**src/rtl/mem_arbiter.sv**
```systemverilog
// Arbitrates the single-port memory between instruction fetch (I) and load/store (D).
// Default: fixed priority D over I with a starvation guard; define ARB_MEM_RR_EN for round-robin.
module mem_arbiter #(
   parameter int STARVE_MAX = 4,
   parameter int CNT_W      = 3
) (
   input  logic        clk,
   input  logic        rstn,
   input  logic        i_req,
   input  logic [31:0] i_addr,
   output logic        i_gnt,
   output logic        i_rvalid,
   output logic [31:0] i_rdata,
   input  logic        d_req,
   input  logic [31:0] d_addr,
   input  logic [31:0] d_wdata,
   input  logic [3:0]  d_wmask,
   output logic        d_gnt,
   output logic        d_rvalid,
   output logic [31:0] d_rdata,
   output logic        m_strb,
   output logic [31:0] m_addr,
   output logic [31:0] m_wdata,
   output logic [3:0]  m_wmask,
   input  logic [31:0] m_rdata
);

   logic gnt_i;
   logic gnt_d;
   logic rsp_i;
   logic rsp_d;
   logic d_store;

`ifdef ARB_MEM_RR_EN
   logic last_d;

   always_comb begin
      gnt_i = 1'b0;
      gnt_d = 1'b0;
      if (rstn) begin
         if (i_req && d_req) begin
            gnt_i = last_d;
            gnt_d = !last_d;
         end else begin
            gnt_i = i_req;
            gnt_d = d_req;
         end
      end
   end

   always_ff @(posedge clk) begin
      if (!rstn) begin
         last_d <= 1'b0;
      end else if (gnt_i) begin
         last_d <= 1'b0;
      end else if (gnt_d) begin
         last_d <= 1'b1;
      end
   end
`else
   localparam logic [CNT_W-1:0] STARVE_LIM = CNT_W'(STARVE_MAX);

   logic [CNT_W-1:0] starve_cnt;
   logic             starved;

   assign starved = (starve_cnt == STARVE_LIM);

   always_comb begin
      gnt_i = 1'b0;
      gnt_d = 1'b0;
      if (rstn) begin
         if (i_req && d_req) begin
            gnt_i = starved;
            gnt_d = !starved;
         end else begin
            gnt_i = i_req;
            gnt_d = d_req;
         end
      end
   end

   // Counts consecutive lost cycles for I, saturating at the limit.
   always_ff @(posedge clk) begin
      if (!rstn) begin
         starve_cnt <= '0;
      end else if (gnt_i) begin
         starve_cnt <= '0;
      end else if (i_req && !starved) begin
         starve_cnt <= starve_cnt + 1'b1;
      end
   end
`endif

   assign d_store = (d_wmask != 4'b0000);

   assign i_gnt   = gnt_i;
   assign d_gnt   = gnt_d;
   assign m_strb  = gnt_i | (gnt_d & !d_store);
   assign m_addr  = gnt_i ? i_addr : d_addr;
   assign m_wdata = d_wdata;
   assign m_wmask = gnt_d ? d_wmask : 4'b0000;

   always_ff @(posedge clk) begin
      if (!rstn) begin
         rsp_i <= 1'b0;
         rsp_d <= 1'b0;
      end else begin
         rsp_i <= gnt_i;
         rsp_d <= gnt_d;
      end
   end

   // A response registered just before reset asserts must not surface during reset.
   assign i_rvalid = rsp_i & rstn;
   assign d_rvalid = rsp_d & rstn;
   assign i_rdata  = m_rdata;
   assign d_rdata  = m_rdata;

endmodule

```
**config.mk**
```make
export PLATFORM = asap7
export DESIGN_NAME = mem_arbiter
export DESIGN_NICKNAME = d
export VERILOG_FILES = /design/src/rtl/mem_arbiter.sv
export SDC_FILE = /design/constraint.sdc
export NUM_CORES = 1
export LEC_CHECK = 0
export ABC_AREA = 1
export BUFFER_PORTS_ARGS = -buffer_cell BUFx4_ASAP7_75t_R
export CORE_ASPECT_RATIO = 1.1
export CORE_UTILIZATION = 29
export CORNER = BC
export CTS_BUF_LIST = BUFx4_ASAP7_75t_R BUFx8_ASAP7_75t_R BUFx16f_ASAP7_75t_R
export CTS_CLUSTER_SIZE = 14
export DETAILED_ROUTE_END_ITERATION = 10
export GPL_TIMING_DRIVEN = 0
export PLACE_DENSITY = 0.81
export SETUP_SLACK_MARGIN = 10.0
export SLEW_MARGIN = 20
export SYNTH_ARGS = -nofsm -noshare
export SYNTH_HDL_FRONTEND = slang
export SYNTH_SLANG_ARGS = --single-unit
```
**constraint.sdc**
```tcl
# times in ps, capacitances in fF
create_clock -name clk -period 140 [get_ports clk]
set_input_delay 21 -clock clk [delete_from_list [all_inputs] [get_ports clk]]
set_output_delay 21 -clock clk [all_outputs]
set_load 3 [all_outputs]
```
After elaboration in Yosys (flattened, before gate mapping)
Index checks and enable logic that the tools add are counted.

Bits in registers: 5. Input port bits: 136. Output and inout port bits: 137. Logic and storage cells: 22.

Add/subtract/negate cells: 1. Equality and inequality tests: 1. Muxes and demuxes: 6. Bitwise operators: 5. Reduce and logical (&&, ||, !) cells: 6.

Operator list (number): $mux W32 (1); $mux W1 (4); $mux W4 (1); $reduce_bool A4 Y1 (1); $add A3 B1 Y3 const B (1); $and A1 B1 Y1 (3); $eq A3 B3 Y1 const B (1); $logic_and A1 B1 Y1 (2); $logic_not A1 Y1 (2); $reduce_or A2 Y1 (1); $not A1 Y1 (1); $or A1 B1 Y1 (1).

Logic depth before layout (Yosys ltp)
Gate-level depths: netlist of run 1.

Word-level depth: 6. Mapped depth: 6. Gate-level depth less buffers: 5.

Least setup slack after synthesis of run 1
Ideal clock, no wire load.

Path type: reg-to-output. From: register starve_cnt[1]. To: output port m_addr[10]. Arrival: 144.5 ps. Data required time: 119.0 ps. Setup slack: -25.5 ps. Stages on the path, launching flop included: 6. Path buffers: 1. Cells stage by stage: DFFHQNx1 NAND3x1 AOI21x1 BUFx6f AOI21x1 NOR2x1.

Cells in the longest elaborated chain, start to end: 4.

RTL lines: from (decl) (line 63) `logic [CNT_W-1:0] starve_cnt;`; from (signal assigned) (line 89) `starve_cnt <= starve_cnt + 1'b1;`; $eq A3 B3 Y1 (line 66) `assign starved = (starve_cnt == STARVE_LIM);`; $mux W1 (line 72) `if (i_req && d_req) begin`; $mux W1 (line 71) `if (rstn) begin`; $mux W32 (line 99) `assign m_addr = gnt_i ? i_addr : d_addr;`; to (decl) (line 22) `output logic [31:0] m_addr,`.

Every way passes these cells.

Worst setup path in the final report of run 1
From: register starve_cnt[0]. To: output port m_addr[21].

The elaborated chain is that of the path after synthesis.

==> results of run 1 <==
-- power by group through the flow --
| stage | registers (uW) | clock network, uW | logic, uW |
|---|---|---|---|
| after floorplan | 60.6 | 0 | 234 |
| after global placement | 60.7 | 0 | 474 |
| after detailed placement | 60.8 | 0 | 477 |
| after CTS | 60.2 | 90.5 | 492 |
| after global routing | 60.4 | 92.2 | 509 |
| final | 60.3 | 89.0 | 493 |
-- how the worst min path moves through the flow --
stage | endpoint | slack [ps] | startpoint | depth (start not counted)
floorplan | rsp_d | 36 | d_req | 4
global placement | starve_cnt[0] | 53 | starve_cnt[0] | 2
detailed placement | starve_cnt[0] | 54 | starve_cnt[0] | 2
CTS | starve_cnt[2] | 23 | i_req | 3
global route | starve_cnt[2] | 24 | i_req | 3
finish | starve_cnt[1] | 24 | i_req | 3
-- sequential cells by signal, summed over array words and instances (netlist names) --
signal,cells
rsp_d,1
rsp_i,1
starve_cnt,3
-- worst max-delay path: stages (launching register included) --
cell and delay, ps:
DFFHQNx2 50, NAND2x1 16, OAI21x1 14, NAND3x2 19, BUFx6f 21, NOR2x1 10
NOR2x1 8, BUFx4 20
-- per-layer routing --
metal / GRT usage (%) / vias up / routed length, um
M1: - / 1099 / -
M2: 15.5 / 1257 / 279
M3: 15.8 / 291 / 342
M4: 7.86 / 124 / 162
M5: 6.45 / 0 / 108
M6: 0 / 0 / 0
M7: 0 / - / 0
-- per-stage QoR --
stage	cells	TNS, ps	hold slack [ps]	worst slack [ps]
floorplan	240	-791	36.1	-24.7
global placement	513	-1640	53.1	-49.4
detailed placement	513	-1703	54.0	-50.9
CTS	529	-2854	22.9	-79.6
global route	533	-3065	24.4	-85.2
finish	533	-2800	24.1	-77.6
-- kinds of logic after synthesis --
logic type / count (synthesis) / synth area share (%)
AND/OR/NAND/NOR: 81 / 33.4
flip-flops: 5 / 6.60
buffers and inverters: 114 / 38.8
XOR/XNOR: 2 / 1.45
AO/OA/AOI/OAI: 38 / 19.8
-- placed cells by master (no fill, tap or decap) --
cell and instances:
NOR2x1 69, AND2x4 4, NAND3x2 2, BUFx3 12
INVx1 5, XOR2x2 1, NOR2x2 1, AOI21x1 33
OR2x2 1, NAND2x1 3, BUFx2 98, XNOR2x2 1
DFFHQNx2 2, AO21x1 2, BUFx4 200, BUFx4f 6
OAI21x1 3, INVx2 3, BUFx5 1, OR4x1 1
BUFx6f 16, DFFHQNx1 3
-- layout make-up --
cell class / count / share of cell area (%)
repair buffers: 223 / 48.1
multi-input cells: 121 / 26.0
plain buffers: 106 / 17.1
well taps: 66 / 4.00
flip-flops and latches: 5 / 3.09
clock buffers: 4 / 0.850
inverters: 8 / 0.819
-- repair_timing --
| item | 4_1_cts | 5_1_grt |
|---|---|---|
| gates cloned | 2 | 1 |
| setup buffers | 10 | 3 |
| pin swaps | 6 | 3 |
| gates resized for setup | 23 | 6 |
| endpoints found under the setup margin | 40 | 41 |
| endpoints found under the hold margin | 0 | 0 |
==> metrics, run 1 <==
routed len/inst=roughly 1.7 um; CTS buffer count=3; run status=finished, violations left; nets@finish=roughly 600; Synth top cells by count=BUFx2, NOR2x1, AOI21x1; R2R setup slack=around 3.2 ps; most numerous cell in the Yosys netlist=BUFx2; WL final=slightly below 900 um; crit path capture=m_addr[21]; clk buf depth=2; First DRT Iteration DRCs=7; fin crit share=155%; Core Region=between 70 and 80 um2; Reg clk slew, reported paths=roughly 8 ps; final hold vios=0; die height=11.2 um; Max Transition Viols Final=0; Clock Tree Root=BUFx4; Global Route Usage Sum=9.12%; Seq/Total Area, Yosys=between 6 and 7%; Slew HR=between 80 and 90%; Placed Area=roughly 45 um2; CTS H-Tree Depth=1; fraction of registers with async set/reset=0%; P_int=415 uW; CP Capture Type=output port; area of the multi-input gates=between 10 and 15 um2; Max Cap Violations=0; Slew @ Worst Pin=48.6 ps; routability congestion estimate=~0.55; crit path launch type=flop; sequential power share=9.4%; dominant cell type by area after synthesis=BUFx2; antenna viol nets, final=0; WP data required=roughly 120 ps; PortBufs=~210; HP Class=input port to flop; P&R area growth vs syn=117%; Reg2Reg Launch Point=starve_cnt[1]; Synth Warn #=1; Mapped Area=~22 um2; Worst R2R Path Depth=6; synthesized instance count=240; Lkg Pwr=0.0320 uW; area share of the largest cell type after synthesis=about a third; CTS tree=done; Synth Area per Inst=slightly above 0.09 um2; # hold bufs at CTS=0; CP Class=flop to output port; initial core utilization=between 30% and 40%; Combinational Power Share=about three quarters; Setup violations, final=39; Layout fillers=just over 400; cell area after layout=about 48 um2; # diodes=0; Fmax=between 4000 and 5000 MHz; Sw Ratio=a little over a third; Power Dens Cells=around 13,000 nW/um2; drt first pass iters=2; Die ar.=115 um2; Primary FF master, synth=DFFHQNx1; Clock Latency Late Sink=about 33 ps; Die X=10.3 um; RR Endpoint=starve_cnt[0]; Mapped Nets=about 380; worst vdd ir=roughly 3.5 mV; Core Util, Final=between 60% and 70%; Netlist cell types=18; Final Power=642 uW; Worst Path Max Fanout=10; Worst EP arrival=197 ps; failing checks=setup timing; post-synthesis sequential element count=5; Setup crit start=starve_cnt[0]; clock share of power=around 14%; largest net degree at the start of global routing=11; Register Area=1.49 um2; share of cells above drive strength 1=74.5%; Congestion Overflow GR=0; num ports=between 200 and 300; DR vias=about 2,800; Via density=just over 5; top area cells in the synthesized netlist=BUFx2, NOR2x1, AOI21x1; detailed placement HPWL=around 830 um; global-route wire length before repair=~1400 um; Tmin final=about 220 ps; CTS Sinks=5; # rows=33; vias in the first global route=about 3,000; RSZ-0062 raised after global routing=yes; Max Clock Skew=about 0.46 ps; Net Sw Power=roughly 230 uW; final setup margin=-77.6 ps; # DRC=0
No activity file was read; power rests on OpenSTA's default activity.
==> run 2, diff against run 1 <==
--- a/config.mk
+++ b/config.mk
@@ -7,7 +7,7 @@
 export LEC_CHECK = 0
 export ABC_AREA = 1
 export BUFFER_PORTS_ARGS = -buffer_cell BUFx4_ASAP7_75t_R
-export CORE_ASPECT_RATIO = 1.1
+export CORE_ASPECT_RATIO = 2
 export CORE_UTILIZATION = 29
 export CORNER = BC
 export CTS_BUF_LIST = BUFx4_ASAP7_75t_R BUFx8_ASAP7_75t_R BUFx16f_ASAP7_75t_R
==> run 2 against run 1 <==
The run still ends with setup timing unresolved. Via count decreased by 2.5%. Final cell count is 4.5% higher. Global-route usage increased by 0.35 points. Die area is 1.8% higher. Sequential cell count is the same. Clock power grew 0.6%. Register-to-register slack got worse by 7 ps. Combinational power about the same. Maximum frequency rose by 0.75%. Routed wire length grew 4.8%. Critical path depth unchanged. Core utilization up 0.34 points.
==> metrics, run 2 (same netlist as run 1, synthesis figures left out) <==
Reg clk slew, reported paths=8 ps (about the same); Clock Tree Root=BUFx4; Regs by FF count=starve_cnt (3), rsp_d (1), rsp_i (1); Die ar.=117 um2 (+1.8%); area of the multi-input gates=12.4 um2 (-0.47%); P&R area growth vs syn=120%; max reg flops=3 (unchanged); CTS tree=done; Setup crit start=starve_cnt[0]; die height=14.3 um (+29%); Clock Latency Late Sink=33 ps (about the same); Core Region=74.1 um2 (+0.71%); largest net degree at the start of global routing=11 (unchanged); CP Class=flop to output port; most common cell after layout, fill and taps aside=BUFx4; Slew HR=85.5% (+0.72 points); share of cells above drive strength 1=74.1% (-0.43 points); failing checks=setup timing; CP Capture Type=output port; Register Area=1.49 um2 (unchanged); Max Clock Skew=0.578 ps (+0.117 ps); final setup margin=-76.0 ps (+1.61 ps); Setup violations, final=40 (+2.6%); detailed placement HPWL=876 um (+6.1%); Die X=8.17 um (-21%); routed len/inst=1.68 um (+0.30%); Global Route Usage Sum=9.47% (+0.35 points); Worst EP arrival=195 ps (-2 ps); PortBufs=207 (unchanged); drt first pass iters=2 (unchanged); Reg2Reg Launch Point=starve_cnt[0]; Net Sw Power=228 uW (+0.32%); routability congestion estimate=0.562 (+1.5%); Slew @ Worst Pin=46.3 ps (-2.32 ps); run status=finished, violations left; Tmin final=216 ps (-1.61 ps); # DRC=0 (unchanged); vias in the first global route=2,839 (-5.3%); Layout fillers=401 (-3.1%); R2R setup slack=-3 ps (-7 ps); Lkg Pwr=0.0320 uW (about the same); final hold vios=0 (unchanged); RR Endpoint=rsp_i; antenna viol nets, final=0 (unchanged); num ports=273 (unchanged); setup TNS=-2730 ps (+70.3 ps); crit path capture=m_addr[10]; Max Cap Violations=0 (unchanged); Largest Register=starve_cnt; Power Dens Cells=13,200 nW/um2 (-1.4%); Fmax=4630 MHz (+0.75%); Combinational Power Share=76.7% (about the same); nets@finish=604 (unchanged); most frequent cells in the layout=BUFx4, BUFx2, NOR2x1, AOI21x1, BUFx6f; initial core utilization=29.8% (-0.21 points); Setup Slack @ Placement=-50.9 ps (-0.0176 ps); WP data required=119 ps (about the same); clk buf depth=2 (unchanged); CTS Sinks=5 (unchanged); crit path launch type=flop; First DRT Iteration DRCs=12 (+5); HP Class=input port to flop; DR vias=2,703 (-2.5%); WL final=936 um (+4.8%); fin crit share=154% (-1.2 points); RSZ-0062 raised after global routing=yes; Congestion Overflow GR=0 (unchanged); sequential power share=9.4% (about the same); Final Power=641 uW (-0.20%); Worst R2R Path Depth=6 (unchanged); P_int=413 uW (-0.48%); clock share of power=14.0% (about the same); CTS H-Tree Depth=1 (unchanged); Worst Path Max Fanout=10 (unchanged); global-route wire length before repair=1410 um (+4.6%); Core Util, Final=65.6% (+0.34 points); # rows=45 (+36%); CTS buffer count=3 (unchanged); worst vdd ir=2.47 mV (-29%); Max Transition Viols Final=0 (unchanged); Sw Ratio=35.6% (+0.18 points); # diodes=0 (unchanged); Via density=4.85 (-6.7%)
run 2: cell count changes in the layout (fill, tap and decap cells not counted):
| cell | previous run | this run |
|---|---|---|
| BUFx6f | 16 | 15 |
| BUFx4f | 6 | 9 |
| INVx1 | 5 | 6 |
| NOR2x1 | 69 | 70 |
| NOR2x2 | 1 | 0 |
| INVx2 | 3 | 2 |
| BUFx4 | 200 | 197 |
| BUFx2 | 98 | 99 |
run 2: per-layer routing:
metal	up-vias	wire length, um	GRT usage (%)
M1	1099	-	-
M2	1213	260	14.5
M3	313	406	18.7
M4	78	191	8.91
M5	0	77	4.78
M6	0	0	0
M7	-	0	0
run 2: worst min-delay path by stage:
stage / start / endpoint / slack [ps] / depth (start not counted)
6_report: i_req / starve_cnt[2] / 23 / 3
5_1_grt: i_req / starve_cnt[2] / 25 / 3
4_1_cts: i_req / starve_cnt[2] / 23 / 3
3_5_place_dp: starve_cnt[0] / starve_cnt[0] / 54 / 2
3_3_place_gp: starve_cnt[0] / starve_cnt[0] / 53 / 2
2_1_floorplan: d_req / rsp_d / 36 / 4
run 2: per-stage QoR:
stage / cells / instance area [um2] / hold slack [ps]
after floorplan: 240 / 22.3 / 36.1
after global placement: 537 / 46.1 / 53.4
after detailed placement: 537 / 46.1 / 53.9
after CTS: 551 / 48.0 / 23.0
after global routing: 557 / 48.7 / 25.1
final: 557 / 48.7 / 23.3
run 2: cell type report:
cell class	instances	share of cell area, %
inverters	8	0.779
repair buffers	223	47.5
clock buffers	4	0.839
flip-flops and latches	5	3.06
plain buffers	106	16.9
multi-input cells	121	25.6
well taps	90	5.39
run 2: repair_timing:
item,in CTS,in global routing
setup buffers,7,6
pin swaps,12,4
hold buffers,0,0
setup endpoints to repair,40,40
gates resized for setup,22,6
gates cloned,3,0
run 2: power groups by stage:
| stage | registers (uW) | clock network [uW] | logic (uW) |
|---|---|---|---|
| 6_report | 60.2 | 89.5 | 492 |
| 2_1_floorplan | 60.6 | 0 | 234 |
| 4_1_cts | 60.2 | 90.4 | 490 |
| 5_1_grt | 60.3 | 92.0 | 508 |
| 3_5_place_dp | 60.8 | 0 | 478 |
| 3_3_place_gp | 60.7 | 0 | 475 |
run 2: worst max-delay path: stages, from the launching register on:
cell and delay, ps:
DFFHQNx2 50, NAND2x1 16, OAI21x1 14, NAND3x2 18
BUFx6f 21, NOR2x1 12, NOR2x1 8, BUFx4 20
